This run uses the ASAP7 PDK with modified .lib files. The gates' delay, capacitance and power values were changed, so the results differ from those of the original ASAP7. The other PDK files (.lef, .gds, wire RC) are unchanged.

`config.mk`:
```
export PLATFORM = asap7
export DESIGN_NAME = ahb2apb_bridge_param_flat
export DESIGN_NICKNAME = d
export VERILOG_FILES = /design/src/rtl/ahb2apb_bridge_param_if.sv /design/src/rtl/ahb2apb_bridge_param.sv /design/src/flat_wrapper.sv
export SDC_FILE = /design/constraint.sdc
export NUM_CORES = 1
export LEC_CHECK = 0
export ABC_AREA = 1
export BUFFER_PORTS_ARGS = -buffer_cell BUFx4_ASAP7_75t_R
export CAP_MARGIN = 5
export CORE_UTILIZATION = 45
export CORNER = WC
export DETAILED_ROUTE_END_ITERATION = 7
export GPL_ROUTABILITY_DRIVEN = 0
export GPL_TIMING_DRIVEN = 0
export PLACE_DENSITY = 0.78
export RECOVER_POWER = 100
export SETUP_SLACK_MARGIN = 5.0
export SLEW_MARGIN = 10
export SYNTH_ARGS = -nofsm -noshare
export SYNTH_HDL_FRONTEND = slang
export SYNTH_SLANG_ARGS = --single-unit
export WC_NLDM_LIB_FILES = /design/modified/asap7sc7p5t_AO_RVT_SS_nldm_211120.lib /design/modified/asap7sc7p5t_INVBUF_RVT_SS_nldm_220122.lib /design/modified/asap7sc7p5t_OA_RVT_SS_nldm_211120.lib /design/modified/asap7sc7p5t_SIMPLE_RVT_SS_nldm_211120.lib /design/modified/asap7sc7p5t_SEQ_RVT_SS_nldm_220123.lib
```
`constraint.sdc`:
```
# times in ps, capacitances in fF
create_clock -name i_hclk -period 530 [get_ports i_hclk]
set_clock_uncertainty 5 [all_clocks]
set_input_delay 26.5 -clock i_hclk [delete_from_list [all_inputs] [get_ports i_hclk]]
set_output_delay 26.5 -clock i_hclk [all_outputs]
set_load 3 [all_outputs]
```
`src/rtl/ahb2apb_bridge_param_if.sv`:
```
// Bus bundle between the AHB-Lite master, the bridge and the APB slaves.
// The slave modport is the bridge's view; the master modport is the environment's view.

interface ahb2apb_bridge_param_if #(
  parameter int unsigned AW      = 32,
  parameter int unsigned DW      = 32,
  parameter int unsigned NUM_SLV = 3
);

  // AHB side
  logic                   hwrite;
  logic                   hreadyin;
  logic [1:0]             htrans;
  logic [AW-1:0]          haddr;
  logic [DW-1:0]          hwdata;
  logic                   hreadyout;
  logic [1:0]             hresp;
  logic [DW-1:0]          hrdata;

  // APB side
  logic [NUM_SLV-1:0]     psel;
  logic                   penable;
  logic                   pwrite;
  logic [AW-1:0]          paddr;
  logic [DW-1:0]          pwdata;
  logic [NUM_SLV*DW-1:0]  prdata;
  logic [NUM_SLV-1:0]     pready;
  logic [NUM_SLV-1:0]     pslverr;

  modport slave (
    input  hwrite, hreadyin, htrans, haddr, hwdata,
    output hreadyout, hresp, hrdata,
    output psel, penable, pwrite, paddr, pwdata,
    input  prdata, pready, pslverr
  );

  modport master (
    output hwrite, hreadyin, htrans, haddr, hwdata,
    input  hreadyout, hresp, hrdata,
    input  psel, penable, pwrite, paddr, pwdata,
    output prdata, pready, pslverr
  );

endinterface

```
`src/rtl/ahb2apb_bridge_param.sv`:
```
// AHB-Lite slave to APB master bridge with region decode over NUM_SLV one-hot APB selects.
// Define AHB2APB_SLVERR_EN to map pslverr and decode misses onto a two-cycle AHB ERROR.

module ahb2apb_bridge_param #(
  parameter int unsigned AW          = 32,
  parameter int unsigned DW          = 32,
  parameter int unsigned NUM_SLV     = 3,
  parameter int unsigned REGION_LSB  = 24,
  parameter int unsigned BASE_REGION = 32'h80
) (
  input logic                   i_hclk,
  input logic                   i_hreset,
  ahb2apb_bridge_param_if.slave bus
);

  localparam int unsigned RW = AW - REGION_LSB;
  localparam int unsigned IW = (NUM_SLV > 1) ? $clog2(NUM_SLV) : 1;

  localparam logic [1:0] HrespOkay = 2'b00;
`ifdef AHB2APB_SLVERR_EN
  localparam logic [1:0] HrespErr  = 2'b01;
`endif

`ifdef AHB2APB_SLVERR_EN
  typedef enum logic [2:0] {
    StIdle, StLatch, StSetup, StAccess, StErr1, StErr2
  } state_e;
`else
  typedef enum logic [1:0] {
    StIdle, StLatch, StSetup, StAccess
  } state_e;
`endif

  state_e             r_state,     w_state_d;
  logic [AW-1:0]      r_addr,      w_addr_d;
  logic               r_write,     w_write_d;
  logic               r_hit,       w_hit_d;
  logic [IW-1:0]      r_idx,       w_idx_d;
  logic               r_hreadyout, w_hreadyout_d;
  logic [1:0]         r_hresp,     w_hresp_d;
  logic [DW-1:0]      r_hrdata,    w_hrdata_d;
  logic [NUM_SLV-1:0] r_psel,      w_psel_d;
  logic               r_penable,   w_penable_d;
  logic               r_pwrite,    w_pwrite_d;
  logic [AW-1:0]      r_paddr,     w_paddr_d;
  logic [DW-1:0]      r_pwdata,    w_pwdata_d;

  logic [RW-1:0]      w_region;
  logic               w_dec_hit;
  logic [IW-1:0]      w_dec_idx;
  logic               w_valid;
  logic               w_sel_pready;
  logic [DW-1:0]      w_sel_prdata;
`ifdef AHB2APB_SLVERR_EN
  logic               w_sel_pslverr;
`else
  logic               w_unused_pslverr;
  assign w_unused_pslverr = ^bus.pslverr;
`endif

  // NONSEQ and SEQ both have htrans[1] set; IDLE/BUSY never start a transfer.
  assign w_valid  = bus.hreadyin & r_hreadyout & bus.htrans[1];
  assign w_region = bus.haddr[AW-1:REGION_LSB];

  always_comb begin
    w_dec_hit = 1'b0;
    w_dec_idx = '0;
    for (int unsigned i = 0; i < NUM_SLV; i++) begin
      if (w_region == RW'(BASE_REGION + i)) begin
        w_dec_hit = 1'b1;
        w_dec_idx = IW'(i);
      end
    end
  end

  // Only the latched slave's response lines are looked at.
  always_comb begin
    w_sel_pready  = 1'b0;
    w_sel_prdata  = '0;
`ifdef AHB2APB_SLVERR_EN
    w_sel_pslverr = 1'b0;
`endif
    for (int unsigned i = 0; i < NUM_SLV; i++) begin
      if (r_idx == IW'(i)) begin
        w_sel_pready  = bus.pready[i];
        w_sel_prdata  = bus.prdata[i*DW +: DW];
`ifdef AHB2APB_SLVERR_EN
        w_sel_pslverr = bus.pslverr[i];
`endif
      end
    end
  end

  always_comb begin
    w_state_d     = r_state;
    w_addr_d      = r_addr;
    w_write_d     = r_write;
    w_hit_d       = r_hit;
    w_idx_d       = r_idx;
    w_hreadyout_d = r_hreadyout;
    w_hresp_d     = r_hresp;
    w_hrdata_d    = r_hrdata;
    w_psel_d      = r_psel;
    w_penable_d   = r_penable;
    w_pwrite_d    = r_pwrite;
    w_paddr_d     = r_paddr;
    w_pwdata_d    = r_pwdata;

    case (r_state)
      StIdle: begin
        w_hreadyout_d = 1'b1;
        w_hresp_d     = HrespOkay;
        if (w_valid) begin
          w_addr_d      = bus.haddr;
          w_write_d     = bus.hwrite;
          w_hit_d       = w_dec_hit;
          w_idx_d       = w_dec_idx;
          w_hreadyout_d = 1'b0;
          w_state_d     = StLatch;
        end
      end

      StLatch: begin
        w_pwdata_d = bus.hwdata;
        if (r_hit) begin
          w_psel_d    = NUM_SLV'(1) << r_idx;
          w_penable_d = 1'b0;
          w_paddr_d   = r_addr;
          w_pwrite_d  = r_write;
          w_state_d   = StSetup;
        end else begin
`ifdef AHB2APB_SLVERR_EN
          w_hresp_d     = HrespErr;
          w_state_d     = StErr1;
`else
          // Miss completes as OKAY without touching the APB; reads return zero.
          w_hreadyout_d = 1'b1;
          if (!r_write) begin
            w_hrdata_d = '0;
          end
          w_state_d     = StIdle;
`endif
        end
      end

      StSetup: begin
        w_penable_d = 1'b1;
        w_state_d   = StAccess;
      end

      StAccess: begin
        if (w_sel_pready) begin
          w_psel_d    = '0;
          w_penable_d = 1'b0;
`ifdef AHB2APB_SLVERR_EN
          if (w_sel_pslverr) begin
            w_hresp_d = HrespErr;
            w_state_d = StErr1;
          end else begin
            w_hreadyout_d = 1'b1;
            if (!r_write) begin
              w_hrdata_d = w_sel_prdata;
            end
            w_state_d = StIdle;
          end
`else
          w_hreadyout_d = 1'b1;
          if (!r_write) begin
            w_hrdata_d = w_sel_prdata;
          end
          w_state_d = StIdle;
`endif
        end
      end

`ifdef AHB2APB_SLVERR_EN
      // Two-cycle AHB ERROR: hreadyout low then high with hresp held at ERROR.
      StErr1: begin
        w_hresp_d     = HrespErr;
        w_hreadyout_d = 1'b1;
        w_state_d     = StErr2;
      end

      StErr2: begin
        w_hresp_d     = HrespOkay;
        w_hreadyout_d = 1'b1;
        w_state_d     = StIdle;
      end
`endif

      default: begin
        w_state_d = StIdle;
      end
    endcase
  end

  always_ff @(posedge i_hclk) begin
    if (i_hreset) begin
      r_state     <= StIdle;
      r_addr      <= '0;
      r_write     <= 1'b0;
      r_hit       <= 1'b0;
      r_idx       <= '0;
      r_hreadyout <= 1'b1;
      r_hresp     <= HrespOkay;
      r_hrdata    <= '0;
      r_psel      <= '0;
      r_penable   <= 1'b0;
      r_pwrite    <= 1'b0;
      r_paddr     <= '0;
      r_pwdata    <= '0;
    end else begin
      r_state     <= w_state_d;
      r_addr      <= w_addr_d;
      r_write     <= w_write_d;
      r_hit       <= w_hit_d;
      r_idx       <= w_idx_d;
      r_hreadyout <= w_hreadyout_d;
      r_hresp     <= w_hresp_d;
      r_hrdata    <= w_hrdata_d;
      r_psel      <= w_psel_d;
      r_penable   <= w_penable_d;
      r_pwrite    <= w_pwrite_d;
      r_paddr     <= w_paddr_d;
      r_pwdata    <= w_pwdata_d;
    end
  end

  assign bus.hreadyout = r_hreadyout;
  assign bus.hresp     = r_hresp;
  assign bus.hrdata    = r_hrdata;
  assign bus.psel      = r_psel;
  assign bus.penable   = r_penable;
  assign bus.pwrite    = r_pwrite;
  assign bus.paddr     = r_paddr;
  assign bus.pwdata    = r_pwdata;

  a_psel_onehot0: assert property (@(posedge i_hclk) disable iff (i_hreset) $onehot0(r_psel));
  a_penable_sel:  assert property (@(posedge i_hclk) disable iff (i_hreset) r_penable |-> |r_psel);

endmodule
```
`src/flat_wrapper.sv`:
```
// flat-port wrapper written by rule: the top's interface ports become plain ports
module ahb2apb_bridge_param_flat 
#(
  parameter int unsigned AW          = 32,
  parameter int unsigned DW          = 32,
  parameter int unsigned NUM_SLV     = 3,
  parameter int unsigned REGION_LSB  = 24,
  parameter int unsigned BASE_REGION = 32'h80
)
  (i_hclk, i_hreset, bus_hwrite, bus_hreadyin, bus_htrans, bus_haddr, bus_hwdata, bus_hreadyout, bus_hresp, bus_hrdata, bus_psel, bus_penable, bus_pwrite, bus_paddr, bus_pwdata, bus_prdata, bus_pready, bus_pslverr);
  ahb2apb_bridge_param_if #(.AW(AW), .DW(DW), .NUM_SLV(NUM_SLV)) bus_i ();
  input logic i_hclk;
  input logic i_hreset;
  input wire logic [$bits(bus_i.hwrite)-1:0] bus_hwrite;
  input wire logic [$bits(bus_i.hreadyin)-1:0] bus_hreadyin;
  input wire logic [$bits(bus_i.htrans)-1:0] bus_htrans;
  input wire logic [$bits(bus_i.haddr)-1:0] bus_haddr;
  input wire logic [$bits(bus_i.hwdata)-1:0] bus_hwdata;
  output wire logic [$bits(bus_i.hreadyout)-1:0] bus_hreadyout;
  output wire logic [$bits(bus_i.hresp)-1:0] bus_hresp;
  output wire logic [$bits(bus_i.hrdata)-1:0] bus_hrdata;
  output wire logic [$bits(bus_i.psel)-1:0] bus_psel;
  output wire logic [$bits(bus_i.penable)-1:0] bus_penable;
  output wire logic [$bits(bus_i.pwrite)-1:0] bus_pwrite;
  output wire logic [$bits(bus_i.paddr)-1:0] bus_paddr;
  output wire logic [$bits(bus_i.pwdata)-1:0] bus_pwdata;
  input wire logic [$bits(bus_i.prdata)-1:0] bus_prdata;
  input wire logic [$bits(bus_i.pready)-1:0] bus_pready;
  input wire logic [$bits(bus_i.pslverr)-1:0] bus_pslverr;
  assign bus_i.hwrite = bus_hwrite;
  assign bus_i.hreadyin = bus_hreadyin;
  assign bus_i.htrans = bus_htrans;
  assign bus_i.haddr = bus_haddr;
  assign bus_i.hwdata = bus_hwdata;
  assign bus_hreadyout = bus_i.hreadyout;
  assign bus_hresp = bus_i.hresp;
  assign bus_hrdata = bus_i.hrdata;
  assign bus_psel = bus_i.psel;
  assign bus_penable = bus_i.penable;
  assign bus_pwrite = bus_i.pwrite;
  assign bus_paddr = bus_i.paddr;
  assign bus_pwdata = bus_i.pwdata;
  assign bus_i.prdata = bus_prdata;
  assign bus_i.pready = bus_pready;
  assign bus_i.pslverr = bus_pslverr;
  ahb2apb_bridge_param #(.AW(AW), .DW(DW), .NUM_SLV(NUM_SLV), .REGION_LSB(REGION_LSB), .BASE_REGION(BASE_REGION)) u_core (.i_hclk(i_hclk), .i_hreset(i_hreset), .bus(bus_i));
endmodule
```
`asap7_excerpts/config.mk`:
```
# Excerpt of asap7/config.mk
# The design's config.mk overrides what is set with ?=.
export DONT_USE_CELLS          = *x1p*_ASAP7* *xp*_ASAP7*
export DONT_USE_CELLS          += SDF* ICG*
export PLACE_DENSITY ?= 0.60
export MIN_ROUTING_LAYER       ?= M2
export MIN_CLK_ROUTING_LAYER   ?= M4
export MAX_ROUTING_LAYER       ?= M7
```
`asap7_excerpts/tech.lef`:
```
# Excerpt of asap7/lef/asap7_tech_1x_201209.lef
LAYER M1
  TYPE ROUTING ;
  DIRECTION VERTICAL ;
  PITCH 0.036 ;
  WIDTH 0.018 ;
END M1
LAYER M2
  TYPE ROUTING ;
  DIRECTION HORIZONTAL ;
  WIDTH 0.018 ;
  PITCH 0.045 0.036 ;
END M2
LAYER M3
  TYPE ROUTING ;
  DIRECTION VERTICAL ;
  PITCH 0.036 ;
  WIDTH 0.018 ;
END M3
LAYER M4
  TYPE ROUTING ;
  DIRECTION HORIZONTAL ;
  PITCH 0.048 ;
  WIDTH 0.024 ;
END M4
LAYER M5
  TYPE ROUTING ;
  DIRECTION VERTICAL ;
  PITCH 0.048 ;
  WIDTH 0.024 ;
END M5
LAYER M6
  TYPE ROUTING ;
  DIRECTION HORIZONTAL ;
  PITCH 0.064 ;
  WIDTH 0.032 ;
END M6
LAYER M7
  TYPE ROUTING ;
  DIRECTION VERTICAL ;
  PITCH 0.064 ;
  WIDTH 0.032 ;
  TYPE ROUTING ;
  DIRECTION VERTICAL ;
END M7
# Excerpt of asap7/lef/asap7sc7p5t_28_R_1x_220121a.lef
SITE asap7sc7p5t
  CLASS CORE ;
  SIZE 0.054 BY 0.270 ;
END asap7sc7p5t
```
`asap7_excerpts/setRC.tcl`:
```
# Excerpt of asap7/setRC.tcl
# Resistance in kohm and capacitance in fF, per um of wire. Final timing uses extracted values instead.
set_layer_rc -layer M2 -resistance 4.62311E-02 -capacitance 1.84542E-01
set_layer_rc -layer M3 -resistance 3.63251E-02 -capacitance 1.53955E-01
set_layer_rc -layer M4 -resistance 2.03083E-02 -capacitance 1.89434E-01
set_layer_rc -layer M5 -resistance 1.93005E-02 -capacitance 1.71593E-01
set_layer_rc -layer M6 -resistance 1.18619E-02 -capacitance 1.76146E-01
set_layer_rc -layer M7 -resistance 1.25311E-02 -capacitance 1.47030E-01
set_wire_rc -signal -resistance 3.23151E-02 -capacitance 1.73323E-01
set_wire_rc -clock -resistance 5.13971E-02 -capacitance 1.44549E-01
```
`asap7_excerpts/modified/cells.lib`:
```
/* Modified .lib (not the original ASAP7 values) */
/* Excerpt of the modified library that the flow read. Cells: for some kinds of gate, the type with
   the most instances after synthesis of run 1. It also covers part of the worst setup path after
   synthesis of run 1. Delay tables are given for some arcs of that path, cut to the rows and
   columns near its slews and loads. Further tables are examples, with their first few index points
   only. All files have the units and conditions of the first. Other cells, attributes and tables
   are omitted. */
/* /design/modified/asap7sc7p5t_AO_RVT_SS_nldm_211120.lib (modified) */
library (asap7sc7p5t_AO_RVT_SS_nldm_211120) {
  delay_model : table_lookup;
  capacitive_load_unit (1,ff);
  leakage_power_unit : "1pW";
  time_unit : "1ps";
  voltage_unit : "1V";
  nom_voltage : 0.63;
  lu_table_template (delay_template_7x7_x1) {
    variable_1 : input_net_transition;
    variable_2 : total_output_net_capacitance;
  }
  power_lut_template (power_template_7x7_x1) {
    variable_1 : input_transition_time;
    variable_2 : total_output_net_capacitance;
  }
  cell (AOI21x1_ASAP7_75t_R) {
    area : 0.11664;
    leakage_power () {
      value : 1356.58;
    }
    pin (Y) {
      direction : output;
      function : "(!A1 * !B) + (!A2 * !B)";
      timing () {
        related_pin : "A1";
        timing_sense : negative_unate;
        timing_type : combinational;
        cell_rise (delay_template_7x7_x1) {
          index_1 ("5, 10");
          index_2 ("0.36, 0.72");
          values ( \
            "12.5263, 15.0828", \
            "13.7627, 16.3379" \
          );
        }
      }
      internal_power () {
        related_pin : "B";
        when : "(!A1 * !A2)";
        rise_power (power_template_7x7_x1) {
          index_1 ("5, 10, 20");
          index_2 ("0.36, 0.72");
          values ( \
            "0.182593, 0.184829", \
            "0.179447, 0.180632", \
            "0.175815, 0.176982" \
          );
        }
      }
    }
    pin (A1) {
      direction : input;
      capacitance : 0.772088;
    }
    pin (A2) {
      direction : input;
      capacitance : 0.664014;
    }
    pin (B) {
      direction : input;
      capacitance : 0.799762;
    }
  }
}
/* /design/modified/asap7sc7p5t_INVBUF_RVT_SS_nldm_220122.lib (modified) */
library (asap7sc7p5t_INVBUF_RVT_SS_nldm_211120) {
  lu_table_template (delay_template_7x7_x1) {
    variable_1 : input_net_transition;
    variable_2 : total_output_net_capacitance;
  }
  cell (BUFx2_ASAP7_75t_R) {
    area : 0.0729;
    leakage_power () {
      value : 1206.98;
    }
    pin (Y) {
      direction : output;
      function : "A";
    }
    pin (A) {
      direction : input;
      capacitance : 0.440655;
    }
  }
  cell (BUFx3_ASAP7_75t_R) {
    area : 0.08748;
    pin (Y) {
      direction : output;
      function : "A";
      timing () {
        related_pin : "A";
        timing_sense : positive_unate;
        timing_type : combinational;
        cell_rise (delay_template_7x7_x1) {
          index_1 ("40, 80, 160");
          index_2 ("1.44, 2.88, 5.76, 11.52");
          values ( \
            "40.2798, 44.7745, 52.7055, 67.7466", \
            "51.825, 56.505, 64.6456, 79.8016", \
            "67.8646, 73.0144, 81.4194, 96.5105" \
          );
        }
      }
    }
    pin (A) {
      direction : input;
      capacitance : 0.511305;
    }
  }
  cell (INVx1_ASAP7_75t_R) {
    area : 0.04374;
    leakage_power () {
      value : 608.156;
    }
    pin (Y) {
      direction : output;
      function : "!A";
    }
    pin (A) {
      direction : input;
      capacitance : 0.596129;
    }
  }
  cell (INVx2_ASAP7_75t_R) {
    area : 0.05832;
    pin (Y) {
      direction : output;
      function : "!A";
      timing () {
        related_pin : "A";
        timing_sense : negative_unate;
        timing_type : combinational;
        cell_fall (delay_template_7x7_x1) {
          index_1 ("80, 160, 320");
          index_2 ("2.88, 5.76, 11.52");
          values ( \
            "57.4649, 79.684, 111.949", \
            "77.8099, 109.048, 154.833", \
            "105.816, 149.467, 212.903" \
          );
        }
      }
    }
    pin (A) {
      direction : input;
      capacitance : 1.14264;
    }
  }
}
/* /design/modified/asap7sc7p5t_OA_RVT_SS_nldm_211120.lib (modified) */
library (asap7sc7p5t_OA_RVT_SS_nldm_211120) {
  lu_table_template (delay_template_7x7_x1) {
    variable_1 : input_net_transition;
    variable_2 : total_output_net_capacitance;
  }
  power_lut_template (power_template_7x7_x1) {
    variable_1 : input_transition_time;
    variable_2 : total_output_net_capacitance;
  }
  cell (OA21x2_ASAP7_75t_R) {
    area : 0.10206;
    leakage_power () {
      value : 1172.97;
    }
    pin (Y) {
      direction : output;
      function : "(A1 * B) + (A2 * B)";
      timing () {
        related_pin : "A2";
        timing_sense : positive_unate;
        timing_type : combinational;
        cell_rise (delay_template_7x7_x1) {
          index_1 ("20, 40");
          index_2 ("1.44, 2.88, 5.76");
          values ( \
            "50.2596, 58.6485, 73.3987", \
            "59.4867, 67.8393, 82.5421" \
          );
        }
      }
      internal_power () {
        related_pin : "B";
        when : "(!A1 * A2)";
        rise_power (power_template_7x7_x1) {
          index_1 ("5, 10, 20");
          index_2 ("1.44, 2.88, 5.76");
          values ( \
            "0.18308, 0.191122, 0.198616", \
            "0.180518, 0.188277, 0.1959", \
            "0.176192, 0.183218, 0.19083" \
          );
        }
      }
    }
    pin (A1) {
      direction : input;
      capacitance : 0.492485;
    }
    pin (A2) {
      direction : input;
      capacitance : 0.521207;
    }
    pin (B) {
      direction : input;
      capacitance : 0.510344;
    }
  }
}
/* /design/modified/asap7sc7p5t_SIMPLE_RVT_SS_nldm_211120.lib (modified) */
library (asap7sc7p5t_SIMPLE_RVT_SS_nldm_211120) {
  lu_table_template (delay_template_7x7_x1) {
    variable_1 : input_net_transition;
    variable_2 : total_output_net_capacitance;
  }
  cell (AND3x1_ASAP7_75t_R) {
    area : 0.08748;
    leakage_power () {
      value : 648.354;
    }
    pin (Y) {
      direction : output;
      function : "(A * B * C)";
    }
    pin (A) {
      direction : input;
      capacitance : 0.614508;
    }
    pin (B) {
      direction : input;
      capacitance : 0.572469;
    }
    pin (C) {
      direction : input;
      capacitance : 0.571584;
    }
  }
  cell (AND3x4_ASAP7_75t_R) {
    area : 0.20412;
    pin (Y) {
      direction : output;
      function : "(A * B * C)";
      timing () {
        related_pin : "A";
        timing_sense : positive_unate;
        timing_type : combinational;
        cell_fall (delay_template_7x7_x1) {
          index_1 ("40, 80");
          index_2 ("2.88, 5.76, 11.52");
          values ( \
            "61.2105, 67.857, 78.6662", \
            "77.7784, 84.6314, 95.7261" \
          );
        }
      }
    }
    pin (A) {
      direction : input;
      capacitance : 1.04121;
    }
    pin (B) {
      direction : input;
      capacitance : 0.994157;
    }
    pin (C) {
      direction : input;
      capacitance : 1.02984;
    }
  }
  cell (NAND2x1_ASAP7_75t_R) {
    area : 0.08748;
    leakage_power () {
      value : 693.532;
    }
    pin (Y) {
      direction : output;
      function : "(!A) + (!B)";
      timing () {
        related_pin : "B";
        timing_sense : negative_unate;
        timing_type : combinational;
        cell_rise (delay_template_7x7_x1) {
          index_1 ("20, 40");
          index_2 ("0.72, 1.44, 2.88");
          values ( \
            "21.2331, 27.0068, 38.5589", \
            "27.9577, 35.5591, 47.4592" \
          );
        }
      }
    }
    pin (A) {
      direction : input;
      capacitance : 0.971144;
    }
    pin (B) {
      direction : input;
      capacitance : 0.970666;
    }
  }
  cell (NOR2x1_ASAP7_75t_R) {
    area : 0.08748;
    leakage_power () {
      value : 838.569;
    }
    pin (Y) {
      direction : output;
      function : "(!A * !B)";
      timing () {
        related_pin : "A";
        timing_sense : negative_unate;
        timing_type : combinational;
        cell_rise (delay_template_7x7_x1) {
          index_1 ("5, 10");
          index_2 ("0.72, 1.44, 2.88");
          values ( \
            "18.2676, 24.3592, 36.4095", \
            "20.4056, 26.5424, 38.6422" \
          );
        }
      }
    }
    pin (A) {
      direction : input;
      capacitance : 0.921401;
    }
    pin (B) {
      direction : input;
      capacitance : 0.936541;
    }
  }
  cell (TIELOx1_ASAP7_75t_R) {
    area : 0.04374;
    leakage_power () {
      value : 0.947412;
    }
    pin (L) {
      direction : output;
      function : "0";
    }
  }
}
/* /design/modified/asap7sc7p5t_SEQ_RVT_SS_nldm_220123.lib (modified) */
library (asap7sc7p5t_SEQ_RVT_SS_nldm_220123) {
  lu_table_template (delay_template_7x7) {
    variable_1 : input_net_transition;
    variable_2 : total_output_net_capacitance;
  }
  power_lut_template (passive_power_template_7x1) {
    variable_1 : input_transition_time;
  }
  cell (DFFHQNx1_ASAP7_75t_R) {
    area : 0.2916;
    leakage_power () {
      value : 1511.16;
    }
    pin (QN) {
      direction : output;
      function : "IQN";
      timing () {
        related_pin : "CLK";
        timing_sense : non_unate;
        timing_type : rising_edge;
        cell_rise (delay_template_7x7) {
          index_1 ("5, 10, 20");
          index_2 ("1.44, 2.88, 5.76");
          values ( \
            "133.936, 155.832, 192.776", \
            "137.089, 158.995, 195.934", \
            "143.521, 165.419, 202.372" \
          );
        }
      }
    }
    pin (CLK) {
      direction : input;
      capacitance : 0.406441;
      internal_power () {
        when : "(!D * !QN)";
        fall_power (passive_power_template_7x1) {
          index_1 ("5, 10, 20");
          values ( \
            "0.704031, 0.70075, 0.694359" \
          );
        }
      }
    }
    pin (D) {
      direction : input;
      capacitance : 0.477501;
    }
    ff (IQN,IQNN) {
      clocked_on : "CLK";
      next_state : "!D";
    }
  }
}
```
# results with the modified .lib
The excerpt's cells in the synthesized netlist of run 1
{ "synth_cell_usage": {"columns": ["cell", "count", "total_area_um2"], "rows": [
  ["DFFHQNx1", 140, 40.824],
  ["OA21x2", 129, 13.166],
  ["INVx1", 114, 4.986],
  ["AOI21x1", 78, 9.098],
  ["BUFx2", 46, 3.353],
  ["NOR2x1", 44, 3.849],
  ["NAND2x1", 37, 3.237],
  ["BUFx3", 7, 0.612],
  ["AND3x1", 3, 0.262],
  ["INVx2", 2, 0.117],
  ["AND3x4", 1, 0.204],
  ["TIELOx1", 1, 0.044],
  ["other types (11)", 122, 16.534],
  ["total", 724, 96.286]
]} }

Cell delays on the worst setup path before layout of run 1
OpenSTA, ideal clock, no wires.
{ "synth_path_start": {"kind": "register to register", "launch_clock_arrival_ps": 0.0} }
{ "synth_path_arcs": {"columns": ["cell", "arc", "edge_in_out", "input_transition_ps", "load_cap_fF", "cell_delay_ps", "out_arrival_ps"], "rows": [
  ["DFFHQNx1", "CLK->QN", "rise->rise", 0.0, 2.13, 141.3, 141.3],
  ["INVx2", "A->Y", "rise->fall", 85.0, 4.04, 67.9, 209.2],
  ["AND3x4", "A->Y", "fall->fall", 72.8, 3.30, 75.8, 284.9],
  ["NAND2x1", "B->Y", "fall->rise", 26.2, 2.27, 36.4, 321.3],
  ["BUFx3", "A->Y", "rise->rise", 54.1, 6.61, 59.1, 380.5],
  ["BUFx3", "A->Y", "rise->rise", 45.3, 5.21, 52.8, 433.3],
  ["OA21x2", "A2->Y", "rise->rise", 37.5, 0.48, 52.7, 486.0]
]} }
{ "synth_path_end": {"arrival_time_ps": 486.0, "required_ps": 473.0, "setup_slack_ps": -13.0} }

# results with the modified .lib
==> results of run 1 <==
[final cells by class]
cell class,count,area [µm²],area share
Buffer,58,5.80,0.0357
Clock buffer,22,3.86,0.0238
Clock inverter,9,0.714,0.00439
Inverter,117,5.21,0.0320
Multi-Input combinational cell,407,46.3,0.285
Sequential cell,140,40.8,0.251
Tap cell,106,3.09,0.0190
Tie cell,2,0.0875,0.000538
Timing Repair Buffer,657,56.7,0.349
[worst max-delay path by stage]
stage | end | slack (ps) | cells past startpoint
finish | u_core.bus.hrdata[13] | -4 | 8
global route | u_core.bus.hrdata[13] | -28 | 8
CTS | u_core.bus.hrdata[23] | 4 | 7
detailed placement | u_core.bus.hrdata[23] | -60 | 7
global placement | u_core.bus.hrdata[20] | -63 | 7
floorplan | u_core.bus.hrdata[10] | -7 | 7
[layer usage]
metal / share of wire / track usage
M7: 0 / 0
M6: 0 / 0
M5: 0.071 / 0.0543
M4: 0.091 / 0.0401
M3: 0.50 / 0.221
M2: 0.34 / 0.251
[state kept, by name, indices dropped and copies added (netlist names)]
register and count:
u_core.r_idx 2, u_core.bus.pwrite 1, u_core.bus.psel 3, u_core.bus.hreadyout 1, u_core.bus.pwdata 32, u_core.bus.hrdata 32, u_core.r_hit 1, u_core.r_addr 32
u_core.bus.paddr 32, u_core.r_write 1, u_core.r_state 2, u_core.bus.penable 1
[worst max-delay path, cell delays in order (launching register included)]
cell and delay [ps]:
DFFHQNx1 176, INVx2 58, NOR2x2 36, AOI21x1 25
AOI21x1 31, BUFx6f 57, BUFx12f 46, NOR2x1 24
AOI211x1 28
[through the flow]
| stage | setup TNS, ps | std cells | hold WS, ps | util |
|---|---|---|---|---|
| 5_1_grt | -926 | 1518 | 3.76 | 0.780 |
| 2_1_floorplan | -221 | 725 | 43.4 | - |
| 3_5_place_dp | -2861 | 1099 | 89.8 | 0.608 |
| 6_report | -11.1 | 1518 | 9.59 | 0.780 |
| 3_3_place_gp | -2838 | 1099 | 89.7 | 0.608 |
| 4_1_cts | 0 | 1371 | -50.1 | 0.717 |
[cells in the final DEF, fill, tap and decap left out, types with 3 or more instances in the layout]
| master | n |
|---|---|
| DFFHQNx1 | 140 |
| BUFx4f | 11 |
| OA21x2 | 129 |
| BUFx3 | 29 |
| NOR2x1 | 25 |
| BUFx4 | 269 |
| BUFx10 | 16 |
| INVx3 | 5 |
| INVx2 | 5 |
| NAND2x1 | 35 |
| BUFx6f | 7 |
| AO21x1 | 41 |
| BUFx2 | 398 |
| NOR2x2 | 19 |
| AOI211x1 | 34 |
| INVx4 | 3 |
| BUFx12f | 7 |
| INVx1 | 112 |
| AOI21x1 | 78 |
| NAND2x2 | 3 |
| AOI22x1 | 33 |
| AND3x1 | 3 |
[cell usage after synthesis (all sizes together)]
master,number
INV,117
DFFHQN,140
NAND3,2
NAND2,38
AOI211,34
AOI22,33
AND2,2
AND3,4
AND4,1
BUF,59
OA21,129
TIELO,1
NOR2,44
AO21,41
OAI21,1
AOI21,78
[what timing repair did]
item,4_1_cts,5_1_grt
gates resized for setup,14,49
pin swaps,4,7
endpoints found under the setup margin,86,87
setup buffers,12,8
cloned,0,4
hold endpoints to repair,110,75
hold buffers,230,136
[where the power goes]
part	switching, W	internal (W)
sequential	0.00000761	0.000432
clock	0.0000908	0.000158
combinational	0.0000857	0.000148
total	0.000184	0.000738
[kinds of logic (layout without fill, tap and decap cells)]
kind of cell	Yosys count	in the layout
flip-flops	140	140
AO/OA/AOI/OAI	316	316
buffers and inverters	176	863
AND/OR/NAND/NOR	91	91
other	1	2
==> results.tsv, run 1 <==
metric	value	unit
run status	finished, violations left	
violated checks	negative setup slack	
largest family of logic cells by synthesized area	compound AO/OA/AOI/OAI gates	
highest net fanout along the worst path	8	
r2r worst-path depth	8	
arrival time of data at the critical path endpoint	625	ps
minimum setup slack in the final design	-4.48	ps
Die ar.	276	µm²
leading cell types by total area after synthesis	DFFHQNx1, OA21x2, AOI21x1	
reported leakage power	1450	nW
number of DRC violations after detailed routing	0	
maximum number of pins on one net before global-route repair	17	
global-route wire length before repair	4160	µm
pwr dens	5680	nW/µm²
number of core rows	53	
final hold violations	0	
area fraction in and, or, nand and nor cells after synthesis	0.0862	
fillcell total	884	
count of pins over their slew limit	0	
end of the worst register-to-register path	u_core.bus.hrdata[13]	
Bufs on Longest Clock Path	2	
via count	9546	
transition time at the pin with the least slew margin	140	ps
I/O pin total	276	
sum of routed wire segments on M2	1050	µm
Setup Viol. Count Final	6	
area fraction in compound gates after synthesis	0.381	
length of routed M4 wiring	282	µm
placeable core area	209	µm²
Overall Global Routing Usage	0.115	
overall overflow remaining after global route	0	
routed length on M3	1530	µm
synthesis-to-layout area growth	68.9	%
Yosys top cell area share	0.424	
startpoint of the worst hold path	bus_prdata[26]	
final worst-path cycle share	1.01	
number of global-route vias before repair	8458	
overall die height	16.6	µm
flop and latch count out of synthesis	140	
vias per cell	6.29	
DR WL/cell	2.03	µm
number of buffer cells added on primary ports	268	
hpwl dp	1850	µm
setup slack at placement	-60.1	ps
count of nets left with antenna violations after detail routing	0	
post-place instance area	127	µm²
H-tree level count	4	
kind of end point of the critical path	register	
number of sinks handled by clock tree synthesis	140	
number of nets in the finished design	1572	
per-instance average area after synthesis	0.133	µm²
Worst setup SP type	register	
maximum frequency from static timing analysis	1870	MHz
worst slew margin relative to its limit	0.564	
worst supply voltage drop on vdd	0.00310	V
CTS tree	built	
cell taking the most area after synthesis	DFFHQNx1	
Post-Syn Area	96.3	µm²
data required time at the worst endpoint	621	ps
origin of the critical flop-to-flop path	u_core.r_idx[0]	
total routed wirelength	3090	µm
final critical delay including setup and external delays	534	ps
cell at the root of the clock tree	BUFx4	
Design Power	0.000923	W
xor and xnor area share after synthesis	0	
clk slew on worst S/H paths	27	ps
Critical path origin	u_core.r_idx[0]	
path type of the worst setup path	reg -> reg	
fraction of layout instances using a drive strength above 1	0.641	
unrepaired setup endpoints after global routing	true	
number of CTS-inserted buffers	17	
Iteration-0 DRC Markers	85	
antenna cell count	0	
synthesis warning total	1	
sequential-to-total area share from yosys stat	0.424	
count of max-cap constraint violations	0	
hold-critical path depth	6	
Die Span X	16.6	µm
Clk Latency, worst-skew pair	142	ps
final instance area	163	µm²
area share of fa/ha/maj cells after synthesis	0	
number of cells produced by synthesis	724	
WHS Endpoint	u_core.bus.hrdata[26]	
type of the tightest min-delay check	in -> reg	
Synth cell types	23	
number of optimization iterations in the first detailed-route pass	4	
minimum setup slack among reg-to-reg paths	-4	ps
effective utilization at floorplan	0.461	
Power figures use the tool's default switching activity.
==> run 2: changes to the inputs <==
PLACE_DENSITY = 0.76   (was 0.78)
# results with the modified .lib
==> results.tsv, run 2 (synthesis gave the netlist of run 1 again) <==
metric	value	unit	change
final hold violations	0		unchanged
WHS Endpoint	u_core.bus.hrdata[0]		
minimum setup slack in the final design	12.5	ps	+17.0 ps
end of the worst register-to-register path	u_core.r_addr[3]		
Worst setup SP type	register		
overall die height	16.6	µm	unchanged
number of nets in the finished design	1568		-0.25%
Die Span X	16.6	µm	unchanged
reported leakage power	1440	nW	-0.81%
r2r worst-path depth	6		-2
maximum number of pins on one net before global-route repair	17		unchanged
number of sinks handled by clock tree synthesis	140		unchanged
clk slew on worst S/H paths	27	ps	about the same
number of DRC violations after detailed routing	0		unchanged
origin of the critical flop-to-flop path	u_core.bus.hreadyout		
Design Power	0.000973	W	+5.4%
count of max-cap constraint violations	0		unchanged
antenna cell count	0		unchanged
pwr dens	5990	nW/µm²	+5.6%
DR WL/cell	2.00	µm	-1.7%
CTS tree	built		
hpwl dp	1830	µm	-0.80%
maximum frequency from static timing analysis	1930	MHz	+3.3%
most common cell after layout, fill and taps aside	BUFx2		
path type of the worst setup path	reg -> reg		
data required time at the worst endpoint	628	ps	+7 ps
count of nets left with antenna violations after detail routing	0		unchanged
worst slew margin relative to its limit	0.562		-0.00233
overall overflow remaining after global route	0		unchanged
H-tree level count	4		unchanged
minimum setup slack among reg-to-reg paths	12	ps	+17 ps
Max stage delay on crit path	154	ps	-23 ps
final worst-path cycle share	0.976		-0.0320
type of the tightest min-delay check	in -> reg		
number of buffer cells added on primary ports	268		unchanged
startpoint of the worst hold path	bus_prdata[0]		
count of pins over their slew limit	0		unchanged
synthesis-to-layout area growth	68.7	%	
number of global-route vias before repair	8359		-1.2%
Setup Viol. Count Final	0		-6
Iteration-0 DRC Markers	117		+38%
category of cells accounting for the largest share of critical-path delay	flip-flops		
final critical delay including setup and external delays	518	ps	-17.0 ps
number of core rows	53		unchanged
total routed wirelength	3030	µm	-1.8%
transition time at the pin with the least slew margin	140	ps	+0.746 ps
hold-critical path depth	6		unchanged
Bufs on Longest Clock Path	2		unchanged
Clk Latency, worst-skew pair	141	ps	about the same
fraction of layout instances using a drive strength above 1	0.630		-0.0114
placeable core area	209	µm²	unchanged
Overall Global Routing Usage	0.116		+0.000608
effective utilization at floorplan	0.461		unchanged
global-route wire length before repair	4180	µm	+0.46%
number of CTS-inserted buffers	17		unchanged
setup slack at placement	-67.6	ps	-7.53 ps
unrepaired setup endpoints after global routing	true		
most frequent cells in the layout	BUFx2, BUFx4, DFFHQNx1		
Die ar.	276	µm²	unchanged
worst supply voltage drop on vdd	0.00294	V	-5.3%
critical-path cell list	INVx2 > AND3x4 > NAND2x2 > BUFx6f > BUFx3 > OA21x2		
number of optimization iterations in the first detailed-route pass	4		unchanged
vias per cell	6.38		+1.4%
cell at the root of the clock tree	BUFx4		
total buffers and inverters traversed by the critical path	3		unchanged
run status	finished clean		
I/O pin total	276		unchanged
highest net fanout along the worst path	10		+2
via count	9662		+1.2%
Worst path depth	6		-2
kind of end point of the critical path	register		
arrival time of data at the critical path endpoint	615	ps	-10 ps
crit path max-delay cell type	DFFHQNx1		
==> run 2: where the power goes <==
group	total, W	switching (W)	internal, W	leakage (nW)
logic	0.000225	0.0000824	0.000141	1190
clock network	0.000310	0.000100	0.000209	78.1
registers	0.000439	0.00000755	0.000431	178
total	0.000973	0.000190	0.000782	1440
==> run 2: tightest hold or removal path: cells and delay by family <==
family                 cells  cell delay (ps)
buffers and inverters      3               97
AO/OA/AOI/OAI              3               63
==> run 2: final cells by class <==
type                            count  area (µm²)
Buffer                             59        5.64
Clock buffer                       22        4.83
Clock inverter                     10        1.57
Fill cell                         854        46.2
Inverter                          117        5.26
Multi-Input combinational cell    407        45.4
Sequential cell                   140        40.8
Tap cell                          106        3.09
Tie cell                            2      0.0875
Timing Repair Buffer              652        55.8
==> run 2: repair_timing <==
item,4_1_cts,5_1_grt
endpoints found under the setup margin,86,70
endpoints found under the hold margin,106,76
resized for setup,13,20
pin swaps,3,2
setup buffers,9,11
cloned,0,1
hold buffers,229,134
==> run 2: layer usage <==
metal,vias up,track usage,wire [µm]
M1,3739,-,-
M2,5048,0.254,1050
M3,666,0.225,1490
M4,205,0.0421,283
M5,2,0.0466,209
M6,2,0,0
M7,-,0,0
==> run 2: metrics by stage <==
step | setup TNS (ps) | hold slack (ps) | area [µm²] | cells | utilization
6_report | 0 | 4.37 | 162 | 1515 | 0.779
2_1_floorplan | -221 | 43.4 | 96.4 | 725 | -
3_5_place_dp | -3131 | 89.9 | 127 | 1099 | 0.608
4_1_cts | 0 | -51.7 | 151 | 1369 | 0.725
5_1_grt | -31.7 | 0.465 | 162 | 1515 | 0.779
3_3_place_gp | -2949 | 89.4 | 127 | 1099 | 0.608
==> run 2: worst max path at each step <==
| stage | start | endpoint |
|---|---|---|
| floorplan | u_core.r_idx[1] | u_core.bus.hrdata[10] |
| global placement | u_core.r_idx[1] | u_core.bus.hrdata[21] |
| detailed placement | u_core.r_idx[1] | u_core.bus.hrdata[21] |
| CTS | u_core.r_state[0] | u_core.bus.paddr[22] |
| global route | u_core.r_idx[1] | u_core.bus.hrdata[21] |
| finish | u_core.bus.hreadyout | u_core.r_addr[3] |
